==> src/rtl/binary_bbox_detect.sv <==
// Bounding-box and white-pixel count of a binary video stream, reported once per
// frame on the vsync rising edge that closes it.
module binary_bbox_detect #(
  parameter int CNT_W     = 11,
  parameter int PIX_CNT_W = 21,
  parameter int MIN_PIX   = 16
) (
  input  logic                 clk,
  input  logic                 rst_n,
  input  logic                 vsync_in,
  input  logic                 hsync_in,
  input  logic                 de_in,
  input  logic                 pix_in,
  output logic [CNT_W-1:0]     x_min,
  output logic [CNT_W-1:0]     x_max,
  output logic [CNT_W-1:0]     y_min,
  output logic [CNT_W-1:0]     y_max,
  output logic [PIX_CNT_W-1:0] pix_count,
  output logic                 bbox_valid,
  output logic                 frame_done
);

  typedef enum logic {WAIT_SOF, ACCUM} state_t;

  localparam logic [CNT_W-1:0]     CNT_MAX = {CNT_W{1'b1}};
  localparam logic [PIX_CNT_W-1:0] PIX_MAX = {PIX_CNT_W{1'b1}};
  localparam logic [PIX_CNT_W-1:0] MIN_THR = PIX_CNT_W'(MIN_PIX);

  state_t               state, state_nxt;
  logic                 vs_d, de_d, vs_rise, de_fall, latch;
  logic [CNT_W-1:0]     x_cnt, y_cnt;
  logic [CNT_W-1:0]     x_min_acc, x_max_acc, y_min_acc, y_max_acc;
  logic [PIX_CNT_W-1:0] cnt_acc;
  logic                 unused_hsync;

  assign unused_hsync = hsync_in;
  assign vs_rise = vsync_in & ~vs_d;
  assign de_fall = ~de_in & de_d;

  always_ff @(posedge clk) begin
    if (!rst_n) begin
      state <= WAIT_SOF;
      vs_d  <= 1'b0;
      de_d  <= 1'b0;
    end else begin
      state <= state_nxt;
      vs_d  <= vsync_in;
      de_d  <= de_in;
    end
  end

  // The first vs_rise after reset only arms the block; the partial frame before it is dropped.
  always_comb begin
    state_nxt = state;
    latch     = 1'b0;
    case (state)
      WAIT_SOF: if (vs_rise) state_nxt = ACCUM;
      ACCUM:    if (vs_rise) latch = 1'b1;
      default:  state_nxt = WAIT_SOF;
    endcase
  end

  always_ff @(posedge clk) begin
    if (!rst_n) begin
      x_cnt <= '0;
      y_cnt <= '0;
    end else begin
      if (!de_in)                 x_cnt <= '0;
      else if (x_cnt != CNT_MAX)  x_cnt <= x_cnt + CNT_W'(1);
      if (vs_rise)                             y_cnt <= '0;
      else if (de_fall && (y_cnt != CNT_MAX))  y_cnt <= y_cnt + CNT_W'(1);
    end
  end

  // A white pixel in the vs_rise cycle is deliberately dropped: the clear wins.
  always_ff @(posedge clk) begin
    if (!rst_n || vs_rise) begin
      x_min_acc <= CNT_MAX;
      x_max_acc <= '0;
      y_min_acc <= CNT_MAX;
      y_max_acc <= '0;
      cnt_acc   <= '0;
    end else if ((state == ACCUM) && de_in && pix_in) begin
      if (x_cnt < x_min_acc) x_min_acc <= x_cnt;
      if (x_cnt > x_max_acc) x_max_acc <= x_cnt;
      if (y_cnt < y_min_acc) y_min_acc <= y_cnt;
      if (y_cnt > y_max_acc) y_max_acc <= y_cnt;
      if (cnt_acc != PIX_MAX) cnt_acc <= cnt_acc + PIX_CNT_W'(1);
    end
  end

  always_ff @(posedge clk) begin
    if (!rst_n) begin
      x_min      <= '0;
      x_max      <= '0;
      y_min      <= '0;
      y_max      <= '0;
      pix_count  <= '0;
      bbox_valid <= 1'b0;
      frame_done <= 1'b0;
    end else begin
      frame_done <= latch;
      if (latch) begin
        pix_count <= cnt_acc;
        if (cnt_acc == '0) begin
          x_min      <= '0;
          x_max      <= '0;
          y_min      <= '0;
          y_max      <= '0;
          bbox_valid <= 1'b0;
        end else begin
          x_min      <= x_min_acc;
          x_max      <= x_max_acc;
          y_min      <= y_min_acc;
          y_max      <= y_max_acc;
          bbox_valid <= (cnt_acc >= MIN_THR);
        end
      end
    end
  end

endmodule

==> config.mk <==
export PLATFORM = asap7
export DESIGN_NAME = binary_bbox_detect
export DESIGN_NICKNAME = d
export VERILOG_FILES = /design/src/rtl/binary_bbox_detect.sv
export SDC_FILE = /design/constraint.sdc
export NUM_CORES = 1
export LEC_CHECK = 0
export ABC_AREA = 1
export BUFFER_PORTS_ARGS = -buffer_cell BUFx3_ASAP7_75t_R
export CAP_MARGIN = 10
export CORE_ASPECT_RATIO = 2
export CORE_MARGIN = 1.2
export CORE_UTILIZATION = 61
export CORNER = WC
export CTS_CLUSTER_DIAMETER = 25
export DETAILED_ROUTE_END_ITERATION = 10
export GPL_ROUTABILITY_DRIVEN = 0
export PLACE_DENSITY = 0.91
export SLEW_MARGIN = 20
export SYNTH_ARGS = -nofsm -noshare
export SYNTH_HDL_FRONTEND = slang
export SYNTH_SLANG_ARGS = --single-unit
==> constraint.sdc <==
# times in ps, capacitances in fF
create_clock -name clk -period 480 [get_ports clk]
set_input_delay 96 -clock clk [delete_from_list [all_inputs] [get_ports clk]]
set_output_delay 96 -clock clk [all_outputs]
set_load 1 [all_outputs]
# [After elaboration in Yosys (flattened, before gate mapping)]
# Cells that the tools add are included.
[classes] add_sub_neg=3 magnitude_cmp=5 eq_ne=3 mux=8 bitwise_logic=5 reduce_logical=13
[op_table] cell="$mux W11" n=4
[op_table] cell="$add A11 B1 Y11 const B" n=2
[op_table] cell="$gt A11 B11 Y1" n=2
[op_table] cell="$lt A11 B11 Y1" n=2
[op_table] cell="$ne A11 B11 Y1 const B" n=2
[op_table] cell="$add A21 B1 Y21 const B" n=1
[op_table] cell="$ge A21 B5 Y1 const B" n=1
[op_table] cell="$logic_not A21 Y1" n=1
[op_table] cell="$ne A21 B21 Y1 const B" n=1
[op_table] cell="$reduce_and A2 Y1" n=6
[op_table] cell="$mux W1" n=4
[op_table] cell="$logic_and A1 B1 Y1" n=3
[op_table] cell="$not A1 Y1" n=3
[op_table] cell="$and A1 B1 Y1" n=2
[op_table] cell="$reduce_or A2 Y1" n=1
[op_table] cell="$logic_not A1 Y1" n=1
[op_table] cell="$logic_or A1 B1 Y1" n=1
[word_totals] regBits=157 wordCells=54

# [Depth between registers and ports, before layout]
# Gate-level depths: netlist (run 1).
[depth] ltp_word=4 depth_mapped=12

# [Worst setup path after synthesis (run 1)]
# Ideal clock, no wire load.
[synth_timing] kind="register to register" start="reg y_cnt[9]" end="reg y_min_acc[8]" t_arrival_ps=401.0 slack_ps=48.9 stages_incl_launch_ff=11 n_path_buf=2 synth_period_minus_slack_ps=431.1 path_cell_list="DFFHQNx1 > INVx3 > NAND2x2 > MAJx2 > NAND2x1 > AO21x1 > BUFx6f > AOI21x1 > BUFx6f > AOI21x1 > NAND2x2"
[synth_between] elab_chain_len=2
[synth_rtl] item="from (decl)" line_no="31" source="logic [CNT_W-1:0] x_cnt, y_cnt;"
[synth_rtl] item="from (signal assigned)" line_no="71" source="else if (de_fall && (y_cnt != CNT_MAX)) y_cnt <= y_cnt + CNT_W'(1);"
[synth_rtl] item="$lt A11 B11 Y1" line_no="86" source="if (y_cnt < y_min_acc) y_min_acc <= y_cnt;"
[synth_rtl] item="$reduce_and A2 Y1 (no source line)"
[synth_rtl] item="to (signal assigned)" line_no="86"
[synth_rtl] item="to (decl)" line_no="32" source="logic [CNT_W-1:0] x_min_acc, x_max_acc, y_min_acc, y_max_acc;"
# No other way between the ends.
# A chain may end at the register's enable or synchronous reset.

# [Final worst setup path (run 1)]
[layout_timing] start="reg x_cnt[8]" end="reg x_min_acc[9]"
[layout_between] elab_chain_len=2
[layout_rtl] item="from (decl)" line_no="31"
[layout_rtl] item="from (signal assigned)" line_no="69" source="else if (x_cnt != CNT_MAX) x_cnt <= x_cnt + CNT_W'(1);"
[layout_rtl] item="$lt A11 B11 Y1" line_no="84" source="if (x_cnt < x_min_acc) x_min_acc <= x_cnt;"
[layout_rtl] item="$reduce_and A2 Y1 (no source line)"
[layout_rtl] item="to (signal assigned)" line_no="84"
[layout_rtl] item="to (decl)" line_no="32"
# No other way between the ends.

==> results.sh, run 1 <==
export IMPL_synth_seq_cells=157
export IMPL_synthCells=1072
export IMPL_critical_path_endpoint_type="register"
export IMPL_synthesis_area_per_instance_um2=0.125
export IMPL_max_transition_viols_final=0
export IMPL_fmax_ghz=2.17
export IMPL_antenna_diode_count=0
export IMPL_placeableCoreArea_um2=217
export IMPL_critPathMaxFanout=11
export IMPL_worst_margin_pin_slew_ps=215
export IMPL_synth_area_um2=134
export IMPL_max_cap_violations=0
export IMPL_grt_first_pass_wirelength_um=4150
export IMPL_post_cts_resized=0
export IMPL_use_m2_pct=18.1
export IMPL_kind_of_critical_path="register to register"
export IMPL_leakage_nw=2040
export IMPL_area_growth_synth_to_final_pct=11.0
export IMPL_utilization_pct=68.8
export IMPL_post_route_min_period_ps=460
export IMPL_cp_start_kind="register"
export IMPL_finish_net_count=1160
export IMPL_class_of_the_tightest_hold_or_removal_check="primary input to register"
export IMPL_floorplan_initialDensity_pct=62.0
export IMPL_drcViolationCount=0
export IMPL_net_count_of_the_mapped_netlist=1078
export IMPL_critical_path_required_ps=581
export IMPL_route_vias_total=8973
export IMPL_seq_total_area_yosys_pct=34.1
export IMPL_r2r_start="x_cnt[8]$_SDFFE_PN0P_"
export IMPL_wirelength_um=2530
export IMPL_biggestRegsByFlops="cnt_acc: 21 flops, pix_count: 21 flops"
export IMPL_antenna_violating_nets_post_route=0
export IMPL_drive_above_1_share_pct=29.0
export IMPL_floorplan_die_area_um2=301
export IMPL_die_h_um=23.4
export IMPL_floorplan_rows=77
export IMPL_status="completed"
export IMPL_timing_critical_path_arrival_ps=561
export IMPL_fin_crit_sh_pct=95.8
export IMPL_1st_iter_drt_viols=117
export IMPL_largest_net_degree_at_the_start_of_global_routing=84
export IMPL_timing_hold_violations_final=0
export IMPL_place_hpwl_um=1920
export IMPL_grtUsageTotal_pct=10.5
export IMPL_slew_limit_headroom_pct=32.9
export IMPL_clk_pin_slew_worst_paths_ps=23
export IMPL_rsz0062_at_grt="no"
export IMPL_launching_instance_or_port_of_the_critical_path="x_cnt[8]$_SDFFE_PN0P_"
export IMPL_detail_route_vias_per_cell=6.81
export IMPL_fp_dieW_um=12.9
export IMPL_r2r_cells=8
export IMPL_place_port_buffers=71
export IMPL_grt_pass1_vias=8760
export IMPL_regToRegSetupSlack_ps=20
export IMPL_tritoncts_clock_tree="built"
export IMPL_final_cell_mix="INVx1 (157), DFFHQNx1 (157), AOI21x1 (125)"
export IMPL_grtUsagem4_pct=2.26
export IMPL_ys_warnings_count=1
export IMPL_io_pins=73
export IMPL_post_synth_top_area_fraction_pct=34.1
export IMPL_worst_skew_pair_late_latency_ps=127
export IMPL_drt_wirelength_per_cell_um=1.92
export IMPL_regToRegEndpoint="x_min_acc[9]$_SDFFE_PP1P_"
export IMPL_power_ir_vdd_worst_v=0.00299
export IMPL_gr_max_usage_layer="M3"
export IMPL_cts_max_path_buffers=2
export IMPL_ys_top_cells_by_area="DFFHQNx1 (34%), AOI21x1 (11%), OAI21x1 (8.2%)"
export IMPL_final_setup_skew_ps=8.74
export IMPL_cts_buffers=17
export IMPL_finalSetupViolCount=0
export IMPL_cp_endpoint="x_min_acc[9]$_SDFFE_PP1P_"
export IMPL_drt_first_pass_iters=4
export IMPL_cts_root_buffer_cell="BUFx4"
export IMPL_power_per_cell_area_nw_per_um2=4290
export IMPL_total_congestion_overflow_after_global_routing=0
export IMPL_synth_distinct_cells=38
export IMPL_total_negative_setup_slacks_ps=0
export IMPL_cts_sink_count=157
export IMPL_synth_area_leader_cell="DFFHQNx1"
export IMPL_n_fill_cell=1042
export IMPL_grt_util_m3_pct=26.3
export IMPL_htreeDepth=4
stage by stage:
stage          setup WS (ps)  hold WS (ps)  instance area (um^2)  power, mW  instances
5_1_grt                 5.30          9.64                   149      0.654       1318
3_5_place_dp            26.9          81.4                   144      0.384       1288
3_3_place_gp            32.4          78.4                   144      0.383       1288
6_report                20.2          17.9                   149      0.639       1318
2_1_floorplan           48.9          75.6                   134      0.375       1072
4_1_cts                 23.1          13.8                   149      0.641       1318
routing by layer:
metal / up-vias / wire length (um)
M7: - / 0
M6: 0 / 0
M5: 2 / 94
M4: 80 / 156
M3: 365 / 1550
M2: 4905 / 728
M1: 3621 / -
worst min-delay path by stage:
stage	from	to	slack, ps	cells past startpoint
detailed placement	pix_count[9]$_SDFFE_PN0P_	pix_count[9]$_SDFFE_PN0P_	81	1
global route	de_in	de_d$_SDFF_PN0_	10	2
floorplan	pix_count[13]$_SDFFE_PN0P_	pix_count[13]$_SDFFE_PN0P_	76	1
global placement	pix_count[9]$_SDFFE_PN0P_	pix_count[9]$_SDFFE_PN0P_	78	1
finish	de_in	de_d$_SDFF_PN0_	18	2
CTS	de_in	de_d$_SDFF_PN0_	14	2
worst max-delay path: stages (launching register included):
cell and delay (ps):
DFFHQNx1 109, INVx1 64, AOI22x1 46, NAND3x1 28, AO21x1 45, NAND2x2 21
BUFx2 71, AOI21x1 30, NAND2x1 21
cell usage after synthesis:
library cell,count
NOR2x2,26
AOI211x1,2
NAND2x1,61
NAND3x2,3
NOR3x1,4
OAI21x1,94
INVx2,12
XNOR2x1,1
AND5x1,2
AOI21x1,125
OAI22x1,1
OA21x2,49
BUFx6f,14
XOR2x1,1
AND3x1,50
OR2x2,4
BUFx3,6
INVx1,160
AOI22x1,13
XOR2x2,17
NOR2x1,59
AO21x2,2
XNOR2x2,7
MAJx2,5
INVx3,3
AO22x1,4
AND2x2,28
OR4x1,1
NAND3x1,18
AND4x1,3
AO21x1,70
BUFx2,44
AND3x4,2
DFFHQNx1,157
NAND2x2,18
INVx5,1
OR3x1,4
AND2x4,1
logic make-up (layout without fill, tap and decap cells):
family	after synthesis	in the layout	share of synthesized area, %
fa+ha+maj	5	5	0.489
flops	157	157	34.1
xor+xnor	26	26	3.13
compound gates	360	360	29.6
buf+inv	240	332	10.3
simple gates	284	284	22.4
layout make-up:
class | count | area, um^2 | share of cell area (%)
clock buffer | 25 | 4.61 | 3.09
clock inverter | 4 | 0.292 | 0.196
inverter | 176 | 8.12 | 5.45
multi-input combinational | 675 | 74.7 | 50.1
sequential | 157 | 45.8 | 30.7
tap | 154 | 4.49 | 3.01
timing repair buffer | 127 | 11.1 | 7.44
power breakdown:
part | switching, mW | internal [mW] | leakage, nW
combinational | 0.0371 | 0.0206 | 1530
sequential | 0.00297 | 0.312 | 416
clock | 0.110 | 0.155 | 97.4
repair_timing:
action,CTS,global route
endpoints found under the setup margin,0,0
setup buffers,0,0
hold buffers,1,0
hold endpoints to repair,1,0
(Power assumes the default switching activity.)
==> inputs of run 2 (changes only) <==
==> constraint.sdc (replaced) <==
# times in ps, capacitances in fF
create_clock -name clk -period 480 [get_ports clk]
set_input_delay 0 -clock clk [delete_from_list [all_inputs] [get_ports clk]]
set_output_delay 0 -clock clk [all_outputs]
set_load 1 [all_outputs]
==> run 2 against run 1 <==
Effect of this change: sequential power hardly changed; non-clock buffer count is 12 higher; global-route usage increased by 0.36 points; critical endpoint is now x_min_acc[0]$_SDFFE_PP1P_; cell count is 1.1% higher; via count rose by 1.3%; combinational power is 2% higher; setup slack improved by 1.3 ps; design area is 1.4% higher.
==> results.sh, run 2 (synthesized netlist as in run 1, its figures left out) <==
export IMPL_status="completed"
export IMPL_worstPathCellList="INVx3 > NAND2x2 > NAND2x1 > NOR2x1 > NAND2x1 > OAI21x1 > AOI21x1 > NAND2x2 > BUFx2 > AOI21x1 > NAND2x1"
export IMPL_cts_buffers=17
export IMPL_antenna_violating_nets_post_route=0
export IMPL_total_congestion_overflow_after_global_routing=0
export IMPL_post_cts_resized=0
export IMPL_antenna_diode_count=0
export IMPL_cpMostUsedCell="NAND2x1"
export IMPL_wirelength_um=2620
export IMPL_timing_hold_violations_final=0
export IMPL_max_cap_violations=0
export IMPL_place_port_buffers=71
export IMPL_clk_pin_slew_worst_paths_ps=24
export IMPL_largest_net_degree_at_the_start_of_global_routing=84
export IMPL_post_route_min_period_ps=458
export IMPL_worst_skew_pair_late_latency_ps=127
export IMPL_cts_setup_buffers=0
export IMPL_drcViolationCount=0
export IMPL_grt_first_pass_wirelength_um=4270
export IMPL_critical_path_max_stage_delay_ps=107
export IMPL_total_negative_setup_slacks_ps=0
export IMPL_power_ir_vdd_worst_v=0.00358
export IMPL_detail_route_vias_per_cell=6.83
export IMPL_critical_path_required_ps=583
export IMPL_grtUsageTotal_pct=10.9
export IMPL_max_transition_viols_final=0
export IMPL_floorplan_initialDensity_pct=62.0
export IMPL_placeableCoreArea_um2=217
export IMPL_worst_margin_pin_slew_ps=217
export IMPL_htreeDepth=4
export IMPL_leakage_nw=2090
export IMPL_final_setup_skew_ps=7.71
export IMPL_1st_iter_drt_viols=112
export IMPL_place_hpwl_um=1930
export IMPL_power_per_cell_area_nw_per_um2=4640
export IMPL_finish_net_count=1172
export IMPL_class_of_the_tightest_hold_or_removal_check="primary input to register"
export IMPL_drt_first_pass_iters=4
export IMPL_cp_start_kind="register"
export IMPL_p_total_mw=0.702
export IMPL_drt_wirelength_per_cell_um=1.97
export IMPL_slew_limit_headroom_pct=32.3
export IMPL_grt_pass1_vias=8932
export IMPL_kind_of_critical_path="register to register"
export IMPL_fin_crit_sh_pct=95.5
export IMPL_floorplan_rows=77
export IMPL_timing_critical_path_arrival_ps=561
export IMPL_finalSetupViolCount=0
export IMPL_critical_path_endpoint_type="register"
export IMPL_crit_slowest_cell="DFFHQNx1"
export IMPL_rsz0062_at_grt="no"
export IMPL_area_growth_synth_to_final_pct=12.6
export IMPL_biggestRegsByFlops="cnt_acc: 21 flops, pix_count: 21 flops"
export IMPL_critPathMaxFanout=11
export IMPL_cts_hold_buffers=12
export IMPL_cts_sink_count=157
export IMPL_fmax_ghz=2.18
export IMPL_io_pins=73
export IMPL_drive_above_1_share_pct=29.8
export IMPL_fp_dieW_um=12.9
export IMPL_final_cell_mix="INVx1 (157), DFFHQNx1 (157), AOI21x1 (125)"
export IMPL_cts_max_path_buffers=2
export IMPL_floorplan_die_area_um2=301
export IMPL_tritoncts_clock_tree="built"
export IMPL_route_vias_total=9091
export IMPL_die_h_um=23.4
export IMPL_cts_root_buffer_cell="BUFx4"
## run 2: changes by cell type in the layout (fill, tap and decap cells not counted)
cell,delta
BUFx2,+8
BUFx10,+2
BUFx4f,-2
BUFx5,+1
BUFx3,+7
BUFx24,+3
BUFx6f,-5
## run 2: final timing paths
kind,to,slack [ps],cells after the start,start
max reg2reg,x_min_acc[0]$_SDFFE_PP1P_,22,11,x_cnt[10]$_SDFFE_PN0P_
max,x_min_acc[0]$_SDFFE_PP1P_,22,11,x_cnt[10]$_SDFFE_PN0P_
min,state$_SDFF_PN0_,8,4,rst_n
min reg2reg,pix_count[6]$_SDFFE_PN0P_,79,1,pix_count[6]$_SDFFE_PN0P_
## run 2: per-stage QoR
stage | utilization (%) | hold WS (ps) | setup WS, ps | cell area [um^2] | instances
floorplan | - | 11.0 | 48.9 | 134 | 1072
global placement | 66.4 | 38.1 | 32.5 | 144 | 1289
detailed placement | 66.4 | 38.1 | 27.6 | 144 | 1289
CTS | 69.8 | 2.73 | 24.1 | 151 | 1332
global route | 69.8 | 2.32 | 3.51 | 151 | 1332
finish | 69.8 | 7.54 | 21.5 | 151 | 1332
## run 2: routing by layer
layer	global-route usage (%)	up-vias	wire length [um]
M2	18.4	4957	741
M1	-	3648	-
M4	2.28	89	171
M6	0	0	0
M5	3.56	0	99
M3	27.4	397	1610
M7	0	-	0
## run 2: final cells by class
cell class                 count  area (um^2)
inverter                     176         8.12
sequential                   157         45.8
clock inverter                 4        0.292
tap                          154         4.49
clock buffer                  27         6.02
multi-input combinational    675         74.7
fill                        1007         65.5
timing repair buffer         139         11.8
## run 2: power by group
part	internal [mW]	leakage, nW	switching, mW
combinational	0.0212	1540	0.0376
sequential	0.312	416	0.00285
clock	0.210	131	0.116
total	0.543	2090	0.157
## run 2: worst max-delay path, delay by kind of cell, from the launching register on
family,cells,cell delay [ps]
AOI/OAI and AO/OA,3,75
buffers and inverters,2,109
DFF,1,107
and+or+nand+nor,6,141
==> inputs of run 3 (changes only) <==
CORE_UTILIZATION = 45   (was 61)
HOLD_SLACK_MARGIN = 6.0   (was default)
PLACE_DENSITY = 0.73   (was 0.91)
==> run 3 against run 2 <==
Effect of this change: combinational power up 3.8%; core utilization is 17 points lower; largest cell class unchanged; sequential share of layout area down 0.66 points; maximum frequency shrank 0.54%; non-clock buffer count increased by 4; flip-flop and latch count stayed put; cell count rose by 2.2%; die area is 30% higher; register-to-register slack worse by 2 ps; highest routed layer unchanged; clock skew increased by 4.0 ps.
==> results.sh, run 3 (synthesized netlist as in run 1, its figures left out) <==
export IMPL_utilization_pct=52.9
export IMPL_drt_wirelength_per_cell_um=2.02
export IMPL_n_fill_cell=1476
export IMPL_finish_net_count=1176
export IMPL_timing_hold_violations_final=0
export IMPL_final_setup_skew_ps=11.7
export IMPL_post_route_min_period_ps=461
export IMPL_total_negative_setup_slacks_ps=0
export IMPL_layout_setup_ws_ps=19.0
export IMPL_max_transition_viols_final=0
export IMPL_grtUsageTotal_pct=8.76
export IMPL_rsz0062_at_grt="no"
export IMPL_cp_start_kind="register"
export IMPL_place_port_buffers=71
export IMPL_fp_dieW_um=14.6
export IMPL_final_seq_area_um2=45.8
export IMPL_worst_margin_pin_slew_ps=221
export IMPL_final_instance_area_um2=154
export IMPL_area_growth_synth_to_final_pct=15.1
export IMPL_htreeDepth=4
export IMPL_class_of_the_tightest_hold_or_removal_check="primary input to register"
export IMPL_critical_path_max_stage_delay_ps=125
export IMPL_critical_path_endpoint_type="register"
export IMPL_multi_input_area_um2=74.7
export IMPL_status="completed"
export IMPL_1st_iter_drt_viols=147
export IMPL_cts_root_buffer_cell="BUFx8"
export IMPL_dpl_cell_count=1316
export IMPL_route_vias_total=8993
export IMPL_max_cap_violations=0
export IMPL_cts_buffers=17
export IMPL_placeableCoreArea_um2=292
export IMPL_final_cell_mix="INVx1 (157), DFFHQNx1 (157), AOI21x1 (125)"
export IMPL_placement_cell_area_um2=145
export IMPL_crit_slowest_cell="DFFHQNx1"
export IMPL_slew_limit_headroom_pct=30.9
export IMPL_clk_pin_slew_worst_paths_ps=20
export IMPL_critical_path_required_ps=570
export IMPL_detail_route_vias_per_cell=6.61
export IMPL_io_pins=73
export IMPL_antenna_violating_nets_post_route=0
export IMPL_floorplan_initialDensity_pct=46.0
export IMPL_post_place_ws_ps=21.7
export IMPL_critPathMaxFanout=16
export IMPL_grt_pass1_vias=8904
export IMPL_worstPathCellList="INVx3 > NOR2x2 > NOR2x1 > AND2x2 > NAND2x1 > INVx1 > AOI21x1 > OAI21x1 > BUFx5 > AND2x2 > NOR2x2"
export IMPL_power_ir_vdd_worst_v=0.00259
export IMPL_finalSetupViolCount=0
export IMPL_fin_crit_sh_pct=96.0
export IMPL_wirelength_um=2740
export IMPL_worst_hold_slack_ps=14.8
export IMPL_biggestRegsByFlops="cnt_acc: 21 flops, pix_count: 21 flops"
export IMPL_power_per_cell_area_nw_per_um2=4990
export IMPL_worst_skew_pair_late_latency_ps=116
export IMPL_p_total_mw=0.771
export IMPL_drcViolationCount=0
export IMPL_fmax_ghz=2.17
export IMPL_drt_first_pass_iters=6
export IMPL_largest_net_degree_at_the_start_of_global_routing=75
export IMPL_kind_of_critical_path="register to register"
export IMPL_drive_above_1_share_pct=30.1
export IMPL_antenna_diode_count=0
export IMPL_floorplan_rows=89
export IMPL_timing_critical_path_arrival_ps=551
export IMPL_grt_first_pass_wirelength_um=4400
export IMPL_finalNonFillerCells=1361
export IMPL_tritoncts_clock_tree="built"
export IMPL_cts_sink_count=157
export IMPL_die_h_um=26.8
export IMPL_leakage_nw=2140
export IMPL_floorplan_die_area_um2=392
export IMPL_cts_max_path_buffers=2
export IMPL_total_congestion_overflow_after_global_routing=0
export IMPL_place_hpwl_um=2040
## run 3: power breakdown
group / switching, mW / internal, mW / leakage (nW)
Clock: 0.146 / 0.247 / 165
Combinational: 0.0386 / 0.0225 / 1560
Sequential: 0.00284 / 0.312 / 416
Total: 0.187 / 0.582 / 2140
## run 3: worst max-delay path: cells and delay by family, from the launching register on
family	cells	cell delay, ps
DFF	1	125
buffers and inverters	3	104
AOI/OAI and AO/OA	2	47
and+or+nand+nor	6	157
## run 3: layout make-up
class,instances,area share [%]
Clock buffer,22,4.34
Clock inverter,10,0.972
Inverter,176,5.26
Multi-Input combinational cell,675,48.3
Sequential cell,157,29.6
Tap cell,178,3.36
Timing Repair Buffer,143,8.10
## run 3: path summary, 6_finish.rpt
kind | end | cells after the start | startpoint | slack (ps)
hold reg to reg | pix_count[9]$_SDFFE_PN0P_ | 1 | pix_count[9]$_SDFFE_PN0P_ | 78
hold / removal | de_d$_SDFF_PN0_ | 5 | rst_n | 15
setup reg to reg | y_max_acc[2]$_SDFFE_PP0P_ | 11 | y_cnt[10]$_SDFFE_PP0P_ | 19
setup / recovery | y_max_acc[2]$_SDFFE_PP0P_ | 11 | y_cnt[10]$_SDFFE_PP0P_ | 19
## run 3: per-layer routing
layer	track usage [%]	vias up	wire length (um)
M1	-	3657	-
M2	15.5	4944	855
M3	22.1	320	1680
M4	1.66	72	146
M5	2.30	0	63
M6	0	0	0
M7	0	-	0
## run 3: what timing repair did
item,4_1_cts,5_1_grt
setup buffers,0,0
endpoints found under the hold margin,37,0
hold buffers,11,0
gates resized for setup,0,0
setup endpoints to repair,0,0
